File: src/rtl/mem_pkg.sv
// mem_pkg: types and constants shared by the memory-access stage.
//   state_e          IDLE / BUSY state encoding of the access FSM
//   LB..SW           funct3 encodings for loads and stores
//   DEFAULT_TIMEOUT  default bound on the wait for dmem_ack
//   helpers          alignment check, store byte enables, store lane replication
package mem_pkg;

    typedef enum logic {IDLE = 1'b0, BUSY = 1'b1} state_e;

    localparam logic [2:0] LB  = 3'b000;
    localparam logic [2:0] LH  = 3'b001;
    localparam logic [2:0] LW  = 3'b010;
    localparam logic [2:0] LBU = 3'b100;
    localparam logic [2:0] LHU = 3'b101;
    localparam logic [2:0] SB  = 3'b000;
    localparam logic [2:0] SH  = 3'b001;
    localparam logic [2:0] SW  = 3'b010;

    localparam int DEFAULT_TIMEOUT = 255;

    // size is funct3[1:0]: 00 byte, 01 half, anything else is treated as a word
    function automatic logic is_aligned(logic [1:0] size, logic [1:0] a);
        case (size)
            2'b00:   return 1'b1;
            2'b01:   return ~a[0];
            default: return (a == 2'b00);
        endcase
    endfunction

    function automatic logic [3:0] byte_en(logic [1:0] size, logic [1:0] a);
        case (size)
            2'b00:   return 4'b0001 << a;
            2'b01:   return a[1] ? 4'b1100 : 4'b0011;
            default: return 4'b1111;
        endcase
    endfunction

    // Replicate narrow store data into every lane so the byte enables alone
    // decide which bytes the memory updates.
    function automatic logic [31:0] store_data(logic [1:0] size, logic [31:0] d);
        case (size)
            2'b00:   return {4{d[7:0]}};
            2'b01:   return {2{d[15:0]}};
            default: return d;
        endcase
    endfunction

endpackage

File: src/rtl/mem_load_align.sv
// mem_load_align: combinational load-data lane select and extension.
//   rdata_i   raw 32-bit word returned by data memory
//   addr_i    byte offset of the access within the word
//   funct3_i  load type (LB/LH/LW/LBU/LHU)
//   data_o    selected lane(s), sign- or zero-extended to 32 bits
module mem_load_align
    import mem_pkg::*;
(
    input  logic [31:0] rdata_i,
    input  logic [1:0]  addr_i,
    input  logic [2:0]  funct3_i,
    output logic [31:0] data_o
);

    logic [7:0]  byte_sel;
    logic [15:0] half_sel;

    always_comb begin
        case (addr_i)
            2'd0:    byte_sel = rdata_i[7:0];
            2'd1:    byte_sel = rdata_i[15:8];
            2'd2:    byte_sel = rdata_i[23:16];
            default: byte_sel = rdata_i[31:24];
        endcase
        half_sel = addr_i[1] ? rdata_i[31:16] : rdata_i[15:0];

        case (funct3_i)
            LB:      data_o = {{24{byte_sel[7]}}, byte_sel};
            LH:      data_o = {{16{half_sel[15]}}, half_sel};
            LBU:     data_o = {24'h0, byte_sel};
            LHU:     data_o = {16'h0, half_sel};
            default: data_o = rdata_i;
        endcase
    end

endmodule

File: src/rtl/mem_access_unit.sv
// mem_access_unit: MM pipeline stage driving a request/ack data memory port.
//   clk, rst_n             clock, asynchronous active-low reset
//   ex_valid ... funct3_in EX/MM register contents, qualified by ex_valid
//   flush                  squash the operation in this stage
//   dmem_*                 data memory request port (word address, byte enables)
//   wb_valid ... rd_out    MM/WB register contents
//   stall_out              high while a memory access is outstanding
//   misaligned_err, bus_err one-cycle error pulses, coincident with wb_valid
module mem_access_unit
    import mem_pkg::*;
#(
    parameter int DATA_WIDTH     = 32,   // only 32 is supported
    parameter int TIMEOUT_CYCLES = DEFAULT_TIMEOUT
) (
    input  logic                  clk,
    input  logic                  rst_n,
    input  logic                  ex_valid,
    input  logic                  reg_write_in,
    input  logic                  mem_read_in,
    input  logic                  mem_write_in,
    input  logic [DATA_WIDTH-1:0] alu_result_in,
    input  logic [DATA_WIDTH-1:0] write_data_in,
    input  logic [4:0]            rd_in,
    input  logic [2:0]            funct3_in,
    input  logic                  flush,
    output logic                  dmem_req,
    output logic                  dmem_we,
    output logic [DATA_WIDTH-1:0] dmem_addr,
    output logic [DATA_WIDTH-1:0] dmem_wdata,
    output logic [3:0]            dmem_be,
    input  logic [DATA_WIDTH-1:0] dmem_rdata,
    input  logic                  dmem_ack,
    output logic                  wb_valid,
    output logic                  reg_write_out,
    output logic [DATA_WIDTH-1:0] mem_data_out,
    output logic [DATA_WIDTH-1:0] alu_result_out,
    output logic [4:0]            rd_out,
    output logic                  stall_out,
    output logic                  misaligned_err,
    output logic                  bus_err
);

    localparam int CW = $clog2(TIMEOUT_CYCLES + 1);

    state_e                state_q, state_d;
    logic [DATA_WIDTH-1:0] addr_q, addr_d, wdata_q, wdata_d;
    logic [3:0]            be_q, be_d;
    logic                  we_q, we_d, regw_q, regw_d, squash_q, squash_d;
    logic [4:0]            rd_q, rd_d;
    logic [2:0]            f3_q, f3_d;
    logic [CW-1:0]         cnt_q, cnt_d;

    logic                  wbv_q, wbv_d, wbrw_q, wbrw_d, mis_q, mis_d, berr_q, berr_d;
    logic [DATA_WIDTH-1:0] mdata_q, mdata_d, alu_q, alu_d;
    logic [4:0]            rdo_q, rdo_d;

    logic [DATA_WIDTH-1:0] load_data;
    logic                  kill;

    mem_load_align u_align (
        .rdata_i  (dmem_rdata),
        .addr_i   (addr_q[1:0]),
        .funct3_i (f3_q),
        .data_o   (load_data)
    );

    // A flush arriving in the same cycle as the ack squashes just like an earlier one.
    assign kill = squash_q | flush;

    always_comb begin
        state_d  = state_q;
        addr_d   = addr_q;
        wdata_d  = wdata_q;
        be_d     = be_q;
        we_d     = we_q;
        regw_d   = regw_q;
        squash_d = squash_q;
        rd_d     = rd_q;
        f3_d     = f3_q;
        cnt_d    = cnt_q;
        wbv_d    = 1'b0;
        mis_d    = 1'b0;
        berr_d   = 1'b0;
        wbrw_d   = wbrw_q;
        mdata_d  = mdata_q;
        alu_d    = alu_q;
        rdo_d    = rdo_q;

        case (state_q)
            IDLE: begin
                if (ex_valid && !flush) begin
                    alu_d = alu_result_in;
                    rdo_d = rd_in;
                    if (mem_read_in || mem_write_in) begin
                        if (is_aligned(funct3_in[1:0], alu_result_in[1:0])) begin
                            state_d  = BUSY;
                            addr_d   = alu_result_in;
                            wdata_d  = store_data(funct3_in[1:0], write_data_in);
                            be_d     = byte_en(funct3_in[1:0], alu_result_in[1:0]);
                            we_d     = mem_write_in & ~mem_read_in;
                            regw_d   = reg_write_in & mem_read_in;
                            rd_d     = rd_in;
                            f3_d     = funct3_in;
                            cnt_d    = '0;
                            squash_d = 1'b0;
                        end else begin
                            wbv_d  = 1'b1;
                            mis_d  = 1'b1;
                            wbrw_d = 1'b0;
                        end
                    end else begin
                        wbv_d  = 1'b1;
                        wbrw_d = reg_write_in;
                    end
                end
            end
            BUSY: begin
                if (flush) squash_d = 1'b1;
                if (dmem_ack) begin
                    state_d = IDLE;
                    wbv_d   = ~kill;
                    wbrw_d  = regw_q;
                    rdo_d   = rd_q;
                    alu_d   = addr_q;
                    if (!we_q) mdata_d = load_data;
                end else if (cnt_q == CW'(TIMEOUT_CYCLES - 1)) begin
                    // A squashed access that times out is dropped silently.
                    state_d = IDLE;
                    wbv_d   = ~kill;
                    berr_d  = ~kill;
                    wbrw_d  = 1'b0;
                    rdo_d   = rd_q;
                    alu_d   = addr_q;
                end else begin
                    cnt_d = cnt_q + CW'(1);
                end
            end
            default: state_d = IDLE;
        endcase
    end

    always_ff @(posedge clk or negedge rst_n) begin
        if (!rst_n) begin
            state_q  <= IDLE;
            addr_q   <= '0;
            wdata_q  <= '0;
            be_q     <= '0;
            we_q     <= 1'b0;
            regw_q   <= 1'b0;
            squash_q <= 1'b0;
            rd_q     <= '0;
            f3_q     <= '0;
            cnt_q    <= '0;
            wbv_q    <= 1'b0;
            wbrw_q   <= 1'b0;
            mis_q    <= 1'b0;
            berr_q   <= 1'b0;
            mdata_q  <= '0;
            alu_q    <= '0;
            rdo_q    <= '0;
        end else begin
            state_q  <= state_d;
            addr_q   <= addr_d;
            wdata_q  <= wdata_d;
            be_q     <= be_d;
            we_q     <= we_d;
            regw_q   <= regw_d;
            squash_q <= squash_d;
            rd_q     <= rd_d;
            f3_q     <= f3_d;
            cnt_q    <= cnt_d;
            wbv_q    <= wbv_d;
            wbrw_q   <= wbrw_d;
            mis_q    <= mis_d;
            berr_q   <= berr_d;
            mdata_q  <= mdata_d;
            alu_q    <= alu_d;
            rdo_q    <= rdo_d;
        end
    end

    // Request and stall follow the state directly so reset drops them at once.
    assign stall_out      = (state_q == BUSY);
    assign dmem_req       = (state_q == BUSY);
    assign dmem_we        = we_q;
    assign dmem_addr      = {addr_q[DATA_WIDTH-1:2], 2'b00};
    assign dmem_wdata     = wdata_q;
    assign dmem_be        = be_q;
    assign wb_valid       = wbv_q;
    assign reg_write_out  = wbrw_q;
    assign mem_data_out   = mdata_q;
    assign alu_result_out = alu_q;
    assign rd_out         = rdo_q;
    assign misaligned_err = mis_q;
    assign bus_err        = berr_q;

endmodule

File: config.mk
export PLATFORM = asap7
export DESIGN_NAME = mem_access_unit
export DESIGN_NICKNAME = d
export VERILOG_FILES = /design/src/rtl/mem_pkg.sv /design/src/rtl/mem_load_align.sv /design/src/rtl/mem_access_unit.sv
export SDC_FILE = /design/constraint.sdc
export NUM_CORES = 1
export LEC_CHECK = 0
export ABC_AREA = 1
export CAP_MARGIN = 20
export CORE_MARGIN = 1.2
export CORE_UTILIZATION = 40
export CORNER = TC
export CTS_BUF_LIST = BUFx4_ASAP7_75t_R BUFx8_ASAP7_75t_R
export DETAILED_ROUTE_END_ITERATION = 10
export DONT_BUFFER_PORTS = 1
export HOLD_SLACK_MARGIN = 10.0
export PLACE_DENSITY_LB_ADDON = 0.1
export SKIP_LAST_GASP = 1
export SLEW_MARGIN = 20
export SYNTH_ARGS = -nofsm -noshare
export SYNTH_HDL_FRONTEND = slang
export SYNTH_SLANG_ARGS = --single-unit
File: constraint.sdc
# times in ps, capacitances in fF
create_clock -name clk -period 335 [get_ports clk]
set_clock_uncertainty 20 [all_clocks]
set_input_delay 16.75 -clock clk [delete_from_list [all_inputs] [get_ports clk]]
set_output_delay 16.75 -clock clk [all_outputs]
set_load 0.5 [all_outputs]
== Word-level counts from Yosys, hierarchy flattened ==
Index checks and enable logic that the tools add are counted.

* Bitwise gates (word level): 8
* Add/subtract/negate cells: 1
* Shift-type cells: 1
* Equality and inequality tests: 15
* Multiplexer cells: 52
* Reductions and logical operators: 13

{| class="wikitable"
|+ Operators by type and width
! cell !! count
|-
| $pmux 32 s2 || 2
|-
| $pmux 32 s4 || 1
|-
| $mux 32 || 3
|-
| $mux 8 || 5
|-
| $mux 1 || 27
|-
| $pmux 8 s3 || 1
|-
| $mux 16 || 1
|-
| $pmux 8 s2 || 1
|-
| $mux 5 || 3
|-
| $ne 2x2->1 const B || 6
|-
| $pmux 1 s2 || 5
|-
| $pmux 5 s2 || 1
|-
| $add 8x1->8 const B || 1
|-
| $eq 8x8->1 const B || 1
|-
| $pmux 4 s2 || 1
|-
| $reduce_and 4->1 || 2
|-
| $eq 3x3->1 const B || 2
|-
| $logic_not 2->1 || 3
|-
| $reduce_and 3->1 || 2
|-
| $not 1->1 || 5
|-
| $reduce_and 5->1 || 1
|-
| $eq 2x1->1 const B || 2
|-
| $mux 4 || 1
|-
| $shl 1x2->4 const A || 1
|-
| other kinds (11) || 12
|}

* Register bits after elaboration: 161
* Word-level logic and storage cells: 107
* Bits of input ports: 112
* Output and inout bits: 144

== Logic depth before layout (Yosys ltp) ==
Gate-level depths: netlist of run 1.

* Depth after elaboration: 9
* Gate-level depth with buffers: 9
* Gate-level depth less buffers: 8

== Modules after synthesis ==
A second synthesis of run 1 with hierarchy kept.

* Cell total of the unflattened synthesis: 1128
* Area total of the unflattened synthesis: 145.436 um^2

{| class="wikitable"
|+ Modules (own cells, without submodules)
! module !! instances !! area an instance (um^2) !! sequential area each (um^2) !! cells an instance
|-
| mem_access_unit || 1 || 129.135 || 61.032 || 965
|-
| mem_load_align || 1 || 16.300 || 0.000 || 163
|}

== Least setup slack after synthesis of run 1 ==
No wires, ideal clock.

* Path type: register to register
* Start point: reg cnt_q[1]
* End point: reg alu_q[18], in the netlist alu_result_out[18]
* Period minus slack after synthesis: 288.2 ps
* Cell stages (with the launch flop): 10
* Data arrival time: 241.3 ps
* Path slack: 46.8 ps
* Library setup time: 26.9 ps
* Required time: 288.1 ps
* Buffers on the path: 2
* Cell sequence: DFFASRHQNx1 > INVx1 > NAND2x1 > NOR2x1 > AOI21x1 > OAI21x1 > BUFx6f > BUFx4f > NAND2x1 > OAI21x1

* Cells in the longest elaborated chain, start to end: 3

{| class="wikitable"
|+ RTL lines
! item !! line !! source
|-
| from (decl) || mem_access_unit.sv:51 || <nowiki>logic [CW-1:0] cnt_q, cnt_d;</nowiki>
|-
| from (signal assigned) || mem_access_unit.sv:171 || <nowiki>cnt_q <= cnt_d;</nowiki>
|-
| $eq 8x8->1 || mem_access_unit.sv:126 || <nowiki>end else if (cnt_q == CW'(TIMEOUT_CYCLES - 1)) begin</nowiki>
|-
| $ne 3x2->1 (no source line) || - ||
|-
| $reduce_and 2->1 (no source line) || - ||
|-
| to (signal assigned) || mem_access_unit.sv:177 || <nowiki>alu_q <= alu_d;</nowiki>
|-
| to (decl) || mem_access_unit.sv:54 || <nowiki>logic [DATA_WIDTH-1:0] mdata_q, mdata_d, alu_q, alu_d;</nowiki>
|}

No other way between the ends.
A chain may end at the register's enable or synchronous reset.

== Worst setup path after layout of run 1 ==
* Start point: reg cnt_q[3]
* End point: reg alu_q[5], in the netlist alu_result_out[5]

The elaborated chain is that of the path after synthesis.

==> results of run 1 <==
==> synthesized netlist by cell type, types with 2 or more instances <==
cell         count
AND2x2          21
AND3x1          14
AO21x1         136
AO21x2          17
AO22x1           2
AOI211x1        11
AOI21x1         41
AOI221x1         2
AOI22x1          3
BUFx2           61
BUFx3           14
BUFx4f           3
BUFx6f           7
DFFASRHQNx1    161
INVx1          185
INVx2            5
NAND2x1         80
NAND2x2          3
NOR2x1         170
NOR2x2           2
OA211x2          7
OA21x2          23
OAI21x1         57
OR3x1            5
XOR2x2           2
==> metrics by stage <==
stage               util [%]  cells
floorplan                  -   1201
global placement        42.8   1274
detailed placement      42.8   1274
CTS                     50.1   1571
global route            58.0   1902
finish                  58.0   1902
==> kinds of logic (layout without fill, tap and decap cells) <==
logic type,Yosys count,count (layout),synth area share (%)
compound gates,300,300,23.2
simple gates,298,298,19.7
buf+inv,276,843,11.5
flops,161,161,45.2
xor+xnor,3,3,0.356
other cells,2,163,0.0648
==> sequential cells by signal, indices dropped and copies added (netlist names), 3 cells and up <==
signal and cells:
cnt_q 8, mem_data_out 32, rd_out 5, rd_q 5, dmem_wdata 32, addr_q 32
dmem_be 4, f3_q 3, alu_result_out 32
==> repair_timing <==
| item | CTS | global route |
|---|---|---|
| setup buffers | 0 | 16 |
| hold buffers | 265 | 318 |
| endpoints found under the setup margin | 0 | 33 |
| endpoints found under the hold margin | 322 | 158 |
==> power by group through the flow <==
stage	Sequential, mW	Combinational [mW]	Clock [mW]
6_report	0.859	0.824	0.426
5_1_grt	0.870	0.876	0.452
4_1_cts	0.858	0.699	0.434
3_5_place_dp	0.870	0.591	0
3_3_place_gp	0.869	0.586	0
2_1_floorplan	0.855	0.549	0
==> cell type report <==
class	instances	area, um2
inverter	191	8.49
timing repair buffer	620	47.9
fill	1858	139
tie	163	7.13
tap	134	3.91
clock buffer	17	2.90
multi-input combinational	601	58.9
clock inverter	15	1.75
sequential	161	61.0
==> worst max-delay path: stages (launching register included) <==
cell,delay (ps)
DFFASRHQNx1,70
NOR2x1,30
INVx1,16
NOR2x1,14
AOI21x1,13
OAI21x1,26
BUFx5,48
NAND2x1,14
BUFx2,22
OAI21x1,7
BUFx2,21
==> how the worst max path moves through the flow <==
| stage | endpoint | slack [ps] | start |
|---|---|---|---|
| after floorplan | alu_result_out[18]$_DFFE_PN0P_ | 47 | cnt_q[1]$_DFFE_PN0P_ |
| after global placement | alu_result_out[21]$_DFFE_PN0P_ | 32 | cnt_q[5]$_DFFE_PN0P_ |
| after detailed placement | alu_result_out[21]$_DFFE_PN0P_ | 34 | cnt_q[3]$_DFFE_PN0P_ |
| after CTS | alu_result_out[19]$_DFFE_PN0P_ | 2 | cnt_q[5]$_DFFE_PN0P_ |
| after global routing | alu_result_out[5]$_DFFE_PN0P_ | -3 | cnt_q[3]$_DFFE_PN0P_ |
| final | alu_result_out[5]$_DFFE_PN0P_ | 7 | cnt_q[3]$_DFFE_PN0P_ |
==> per-layer routing <==
metal / vias to the layer above / part of all wire (%)
M3: 682 / 48
M2: 6345 / 38
M6: 0 / 0
M4: 140 / 9.6
M5: 0 / 4.3
M7: - / 0
M1: 4473 / -
==> metrics.md, run 1 <==
| Metric | Value |
|---|---|
| Period Utilization, post-route | `97.8%` |
| Pin count of the biggest net entering global routing | `162` |
| 1st-pass router iterations | `4` |
| FF-to-FF End | `alu_result_out[5]$_DFFE_PN0P_` |
| Relative slew slack | `49.9%` |
| Overall Global Routing Usage | `8.88%` |
| Cell Rows | `67` |
| Placed inst area | `142 um2` |
| Final min period | `328 ps` |
| DP Wirelength | `2230 um` |
| Top cell type's share of synthesized area | `45.2%` |
| R2R depth | `10` |
| Measured slew at the worst slew-check pin | `160 ps` |
| Critical path launch point type | `register` |
| Synth unique cells | `33` |
| Clock share of power | `20.2%` |
| Root buffer cell | `BUFx4` |
| Global-route wire length before repair | `4910 um` |
| Hold path cells | `3` |
| Final setup margin | `7.49 ps` |
| Hold EP | `mem_data_out[1]$_DFFE_PN0P_` |
| M4 Use GR | `3.56%` |
| Via count | `11600` |
| Leakage | `138 nW` |
| Hold_sp | `dmem_rdata[1]` |
| Initial DRC Count | `172` |
| Total gr overflow | `0` |
| Power per cell area | `11000 nW/um2` |
| Synth area leaders | `DFFASRHQNx1 45%, NOR2x1 11%, AO21x1 8.8%` |
| DRT Wirelength | `3520 um` |
| Reg clk slew, reported paths | `19 ps` |
| Area Growth Syn to Fin | `42.1%` |
| Endpoints failing setup | `0` |
| M3 Usage GRT | `16.2%` |
| M3 routed WL | `1690 um` |
| Combinational power share | `39.1%` |
| Synthesized cell area | `135 um2` |
| DR WL M4 | `339 um` |
| WL per Instance | `1.85 um` |
| Async set-or-reset flop fraction in the synthesized netlist | `100%` |
| Final hold vios | `59` |
| M2 WL | `1340 um` |
| Slew Limit Fails | `0` |
| Post-DR vias/cell | `6.12` |
| IO buf count | `0` |
| CP Capture Type | `register` |
| Mapped Cells | `1040` |
| DIE WIDTH | `20.8 um` |
| Diodes inserted | `0` |
| Final instance area | `192 um2` |
| Maxcap violations | `0` |
| I/O pins | `256` |
| Core ar. | `331 um2` |
| DP Worst Slack | `34.2 ps` |
| Number of global-route vias before repair | `9284` |
| Hold Slack | `-41.3 ps` |
| Fmax | `3.05 GHz` |
| Crit path required time | `377 ps` |
| Setup TNS | `0 ps` |
| Most common cell after layout, fill and taps aside | `BUFx2` |
| Full die area | `431 um2` |
| # nets final | `1867` |
| Reg2reg setup slack | `7 ps` |
| Setup CP Type | `reg2reg` |
| Sequential fraction of the synthesis area | `45.2%` |
| Top_reg_cell synth | `DFFASRHQNx1` |
| Die Span Y | `20.8 um` |
| Most frequent cells in the layout | `575 x BUFx2, 184 x INVx1, 170 x NOR2x1` |
| Worst EP arrival | `370 ps` |
| Synthesized area per cell | `0.130 um2` |
| RR Startpoint | `cnt_q[3]$_DFFE_PN0P_` |
| Maximum root-to-sink buffer count | `2` |
| Yosys warns | `1` |
| CTS tree | `done` |
| HP Class | `in2reg` |
| VDD IR max | `0.00332 V` |
| Worst-Skew Late Latency | `82 ps` |
| Num CTS Buffers | `17` |
| Pint | `1.33 mW` |
| CTS Sinks | `161` |
| Total design power | `2.11 mW` |
| Most Crowded Layer GR | `M2` |
| H-tree depth | `4` |
| # DRC | `0` |
| Status | `finished with violations` |
| Yosys reg bits | `161` |
| Synth area leader | `DFFASRHQNx1` |
| DRT antenna net count | `0` |
| Switching pwr | `777 uW` |
| RSZ-0062 raised after global routing | `yes` |
| Final Wtd Congestion | `0.549` |
| GR Util M2 | `21.0%` |
| CP max FO | `22` |
| Failing checks | `negative hold slack` |
| Starting density of the core | `40.8%` |
| Share of cells above drive strength 1 | `42.0%` |
| Switch share | `36.8%` |
| Seq pwr share | `40.7%` |
(Power assumes the default switching activity.)
==> inputs of run 2 (changes only) <==
--- a/config.mk
+++ b/config.mk
@@ -10,7 +10,6 @@
 export CORE_MARGIN = 1.2
 export CORE_UTILIZATION = 40
 export CORNER = TC
-export CTS_BUF_LIST = BUFx4_ASAP7_75t_R BUFx8_ASAP7_75t_R
 export DETAILED_ROUTE_END_ITERATION = 10
 export DONT_BUFFER_PORTS = 1
 export HOLD_SLACK_MARGIN = 10.0
==> run 2 against run 1 <==
Against the previous run:
- combinational power decreased by 1%
- sequential share of layout area about the same
- power increased by 2.7%
- clock power increased by 15%
- the run still ends with negative hold slack unresolved
- flip-flop and latch count unchanged
- cell area about the same
- non-clock buffer count decreased by 5
- largest power group unchanged
==> metrics.md, run 2 (same netlist as run 1, synthesis figures left out) <==
| Metric | Value |
|---|---|
| Final instance area | `192 um2` |
| Critical path launch point type | `register` |
| Worst EP arrival | `383 ps` |
| CP Capture Type | `register` |
| Placed inst area | `142 um2` |
| RSZ-0062 raised after global routing | `no` |
| Crit path largest cell delay | `65 ps` |
| Die Span Y | `20.8 um` |
| Via count | `11700` |
| Crit path max-delay cell type | `DFFASRHQNx1` |
| Worst-Skew Late Latency | `86 ps` |
| 1st-pass router iterations | `3` |
| # DRC | `0` |
| Final hold vios | `65` |
| DRT antenna net count | `0` |
| Share of cells above drive strength 1 | `41.6%` |
| H-tree depth | `4` |
| CP max FO | `45` |
| Root buffer cell | `BUFx4` |
| Relative slew slack | `49.9%` |
| Diodes inserted | `0` |
| Placed insts | `1274` |
| I/O pins | `256` |
| Num CTS Buffers | `17` |
| VDD IR max | `0.00355 V` |
| Global-route wire length before repair | `4900 um` |
| Most common cell after layout, fill and taps aside | `BUFx2` |
| Area occupied by multi-input gates | `58.6 um2` |
| Area Growth Syn to Fin | `42.1%` |
| Final Wtd Congestion | `0.549` |
| Overall Global Routing Usage | `8.88%` |
| Total gr overflow | `0` |
| Slew Limit Fails | `0` |
| HP Class | `in2reg` |
| Failing checks | `negative hold slack` |
| Maxcap violations | `0` |
| Leakage | `138 nW` |
| Endpoints failing setup | `0` |
| WL per Instance | `1.86 um` |
| Layout filler cell count | `1871` |
| Number of global-route vias before repair | `9230` |
| Final Util | `57.9%` |
| Core ar. | `331 um2` |
| CTS tree | `done` |
| Hold_sp | `dmem_rdata[1]` |
| DIE WIDTH | `20.8 um` |
| Setup TNS | `0 ps` |
| Crit-path cells | `BUFx6f, INVx2, AND3x1, BUFx6f, OA21x2, BUFx2, AOI21x1, BUFx2` |
| Status | `finished with violations` |
| Pin count of the biggest net entering global routing | `162` |
| Critical path startpoint | `dmem_req$_DFF_PN0_` |
| DRT Wirelength | `3530 um` |
| CTS Sinks | `161` |
| Final Non-Filler Cells | `1897` |
| DP Wirelength | `2230 um` |
| Initial DRC Count | `158` |
| Cell Rows | `67` |
| # nets final | `1862` |
| Measured slew at the worst slew-check pin | `160 ps` |
| RR Startpoint | `dmem_req$_DFF_PN0_` |
| Full die area | `431 um2` |
| Starting density of the core | `40.8%` |
| Power per cell area | `11300 nW/um2` |
| Reg clk slew, reported paths | `17 ps` |
| Period Utilization, post-route | `97.0%` |
| Setup CP Type | `reg2reg` |
| Total design power | `2.16 mW` |
| IO buf count | `0` |
| Fmax | `3.08 GHz` |
| Most frequent cells in the layout | `577 x BUFx2, 184 x INVx1, 170 x NOR2x1` |
| Final min period | `325 ps` |
| Register area | `61.0 um2` |
| Maximum root-to-sink buffer count | `2` |
| Hold Slack | `-45.8 ps` |
| Post-DR vias/cell | `6.14` |
| Crit path required time | `393 ps` |
==> run 2: cell count changes in the layout (fill, tap and decap cells not counted), sizes merged <==
cell,change
BUF,-4
INV,-1
==> run 2: cell type report <==
type | instances | area share, %
Inverter | 191 | 4.42
Tap cell | 134 | 2.04
Clock inverter | 14 | 0.881
Tie cell | 163 | 3.72
Multi-Input combinational cell | 601 | 30.6
Clock buffer | 18 | 1.86
Sequential cell | 161 | 31.8
Timing Repair Buffer | 615 | 24.7
==> run 2: final timing paths <==
kind | endpoint | slack (ps) | cells past startpoint
min | mem_data_out[1]$_DFFE_PN0P_ | -46 | 3
max in group asynchronous | dmem_wdata[19]$_DFFE_PN0P_ | 191 | 7
min reg2reg | alu_result_out[24]$_DFFE_PN0P_ | 35 | 1
min in group asynchronous | addr_q[21]$_DFFE_PN0P_ | -7 | 6
max reg2reg | mem_data_out[26]$_DFFE_PN0P_ | 10 | 8
max | mem_data_out[26]$_DFFE_PN0P_ | 10 | 8
==> run 2: routing by layer <==
layer	vias up	GRT usage (%)	wire length, um	part of all wire [%]
M7	-	0	0	0
M6	0	0	0	0
M5	2	3.08	154	4.4
M4	141	3.56	345	9.8
M3	679	16.3	1680	48
M2	6372	21.0	1350	38
M1	4463	-	-	-
==> run 2: worst max-delay path, delay by kind of cell, from the launching register on <==
family,cells,cell delay (ps)
flops,1,65
buf+inv,5,132
compound gates,2,45
simple gates,1,33
==> run 2: where the power goes <==
| part | switching (mW) | internal, mW | total, mW | leakage (nW) |
|---|---|---|---|---|
| clock | 0.247 | 0.243 | 0.490 | 6.85 |
| combinational | 0.411 | 0.403 | 0.815 | 104 |
| sequential | 0.126 | 0.735 | 0.861 | 27.5 |
==> run 2: metrics by stage <==
stage               setup slack, ps  hold WS (ps)
floorplan                      46.8         -24.4
global placement               31.9         -18.8
detailed placement             34.2         -20.4
CTS                            1.19         -75.4
global route                   2.35         -53.9
finish                         10.1         -45.8
==> run 2: repair_timing <==
action | CTS | global route
hold buffers | 262 | 317
endpoints found under the setup margin | 0 | 35
hold endpoints to repair | 322 | 160
setup buffers | 0 | 9
==> inputs of run 3 (changes only) <==
--- a/config.mk
+++ b/config.mk
@@ -10,10 +10,12 @@
 export CORE_MARGIN = 1.2
 export CORE_UTILIZATION = 40
 export CORNER = TC
+export CTS_BUF_LIST = BUFx4_ASAP7_75t_R
 export DETAILED_ROUTE_END_ITERATION = 10
 export DONT_BUFFER_PORTS = 1
 export HOLD_SLACK_MARGIN = 10.0
 export PLACE_DENSITY_LB_ADDON = 0.1
+export SETUP_SLACK_MARGIN = 2.0
 export SKIP_LAST_GASP = 1
 export SLEW_MARGIN = 20
 export SYNTH_ARGS = -nofsm -noshare
==> run 3 against run 2 <==
Against the previous run:
- the flow still finishes with violations (negative hold slack)
- via count fell by 0.24%
- largest cell class unchanged
- critical path type unchanged
- sequential share of layout area rose by 0.11 points
- combinational power barely moved
- die area did not move
- cell area fell by 0.34%
- utilization fell by 0.20 points
- global-route usage barely moved
==> metrics.md, run 3 (same netlist as run 1, synthesis figures left out) <==
| Metric | Value |
|---|---|
| Status | `finished with violations` |
| Failing checks | `negative hold slack` |
| Global-route wire length before repair | `4910 um` |
| Cell Rows | `67` |
| DRT Wirelength | `3530 um` |
| Seq pwr share | `42.5%` |
| Pin count of the biggest net entering global routing | `162` |
| RSZ-0062 raised after global routing | `yes` |
| Core ar. | `331 um2` |
| Number of global-route vias before repair | `9281` |
| M2 WL | `1340 um` |
| CTS Sinks | `161` |
| Via count | `11600` |
| Crit path max-delay cell type | `DFFASRHQNx1` |
| Endpoints failing setup | `0` |
| M3 routed WL | `1700 um` |
| Measured slew at the worst slew-check pin | `143 ps` |
| Slew Limit Fails | `0` |
| RR Startpoint | `dmem_req$_DFF_PN0_` |
| Setup CP Type | `reg2reg` |
| Diodes inserted | `0` |
| Relative slew slack | `55.4%` |
| Register area | `61.0 um2` |
| Placed inst area | `142 um2` |
| Overall Global Routing Usage | `8.91%` |
| Critical path launch point type | `register` |
| Final min period | `326 ps` |
| Root buffer cell | `BUFx4` |
| DIE WIDTH | `20.8 um` |
| VDD IR max | `0.00294 V` |
| Reg clk slew, reported paths | `28 ps` |
| IO buf count | `0` |
| Area occupied by multi-input gates | `58.6 um2` |
| WL per Instance | `1.85 um` |
| CTS tree | `done` |
| R2R depth | `7` |
| Reg2reg setup slack | `9 ps` |
| Final Wtd Congestion | `0.549` |
| 1st-pass router iterations | `4` |
| Crit path capture | `dmem_wdata[20]$_DFFE_PN0P_` |
| Combinational power share | `40.5%` |
| H-tree depth | `4` |
| # DRC | `0` |
| Layout filler cell count | `1869` |
| Crit-path cells | `AND3x1, INVx1, NOR2x2, BUFx24, NOR2x1, AO21x2, BUFx2` |
| Num CTS Buffers | `17` |
| Worst-Skew Late Latency | `80 ps` |
| Fmax | `3.07 GHz` |
| Full die area | `431 um2` |
| Leakage | `136 nW` |
| Placed insts | `1274` |
| Final instance area | `191 um2` |
| # nets final | `1876` |
| Switching pwr | `764 uW` |
| Hold Slack | `-40.0 ps` |
| Maxcap violations | `0` |
| Switch share | `37.9%` |
| Crit path required time | `391 ps` |
| Total design power | `2.01 mW` |
| HP Class | `in2reg` |
| Starting density of the core | `40.8%` |
| Share of cells above drive strength 1 | `42.0%` |
| Die Span Y | `20.8 um` |
| Total gr overflow | `0` |
| Period Utilization, post-route | `97.3%` |
| Post-DR vias/cell | `6.09` |
| Worst EP arrival | `382 ps` |
| FF-to-FF End | `dmem_wdata[20]$_DFFE_PN0P_` |
| I/O pins | `256` |
| Initial DRC Count | `197` |
| DRT antenna net count | `0` |
| Final hold vios | `37` |
| Critical path startpoint | `dmem_req$_DFF_PN0_` |
| DP Wirelength | `2230 um` |
| Area Growth Syn to Fin | `41.6%` |
| DR WL M4 | `356 um` |
| CP max FO | `70` |
| Clock share of power | `17.0%` |
| Most frequent cells in the layout | `583 x BUFx2, 185 x INVx1, 170 x NOR2x1` |
| Final Non-Filler Cells | `1911` |
| Pint | `1.25 mW` |
| Maximum root-to-sink buffer count | `2` |
| Crit path largest cell delay | `66 ps` |
| Most common cell after layout, fill and taps aside | `BUFx2` |
| Power per cell area | `10500 nW/um2` |
| CP Capture Type | `register` |
-- run 3: power groups by stage --
stage          combinational (mW)  sequential (mW)  clock, mW
6_report                    0.815            0.857      0.342
5_1_grt                     0.869            0.868      0.368
4_1_cts                     0.701            0.855      0.351
3_5_place_dp                0.591            0.870          0
3_3_place_gp                0.586            0.869          0
2_1_floorplan               0.549            0.855          0
-- run 3: layout make-up --
type	instances	share of cell area, %
well taps	134	2.04
clock buffers	17	0.907
clock inverters	15	0.915
flip-flops and latches	161	31.9
repair buffers	629	25.4
inverters	191	4.43
tie cells	163	3.73
multi-input cells	601	30.6
-- run 3: worst min-delay path by stage --
stage / start / end / slack, ps / cells after the start
2_1_floorplan: rst_n / addr_q[0]$_DFFE_PN0P_ / -24 / 0
6_report: dmem_rdata[28] / mem_data_out[12]$_DFFE_PN0P_ / -40 / 4
4_1_cts: rd_in[3] / rd_q[3]$_DFFE_PN0P_ / -70 / 2
5_1_grt: dmem_rdata[28] / mem_data_out[12]$_DFFE_PN0P_ / -45 / 4
3_5_place_dp: rst_n / addr_q[21]$_DFFE_PN0P_ / -20 / 0
3_3_place_gp: rst_n / addr_q[21]$_DFFE_PN0P_ / -19 / 0
-- run 3: through the flow --
| stage | utilization (%) | setup slack [ps] | setup TNS (ps) |
|---|---|---|---|
| floorplan | - | 46.8 | 0 |
| global placement | 42.8 | 31.9 | 0 |
| detailed placement | 42.8 | 34.2 | 0 |
| CTS | 49.7 | 6.04 | 0 |
| global route | 57.7 | -2.89 | -4.56 |
| finish | 57.7 | 9.15 | 0 |
-- run 3: metal layers --
| metal | global-route usage [%] | vias to the layer above | part of all wire [%] |
|---|---|---|---|
| M1 | - | 4491 | - |
| M6 | 0 | 0 | 0 |
| M5 | 2.85 | 0 | 3.9 |
| M3 | 16.4 | 719 | 48 |
| M7 | 0 | - | 0 |
| M2 | 20.9 | 6272 | 38 |
| M4 | 3.87 | 147 | 10 |
-- run 3: critical path, delay by kind of cell, from the launching register on --
family,cells,cell delay (ps)
AND/OR/NAND/NOR,3,90
buffers and inverters,3,79
AO/OA/AOI/OAI,1,29
flip-flops,1,66
-- run 3: repair_timing --
item,in CTS,in global routing
setup endpoints to repair,0,24
setup buffers,0,16
endpoints found under the hold margin,322,158
hold buffers,265,320
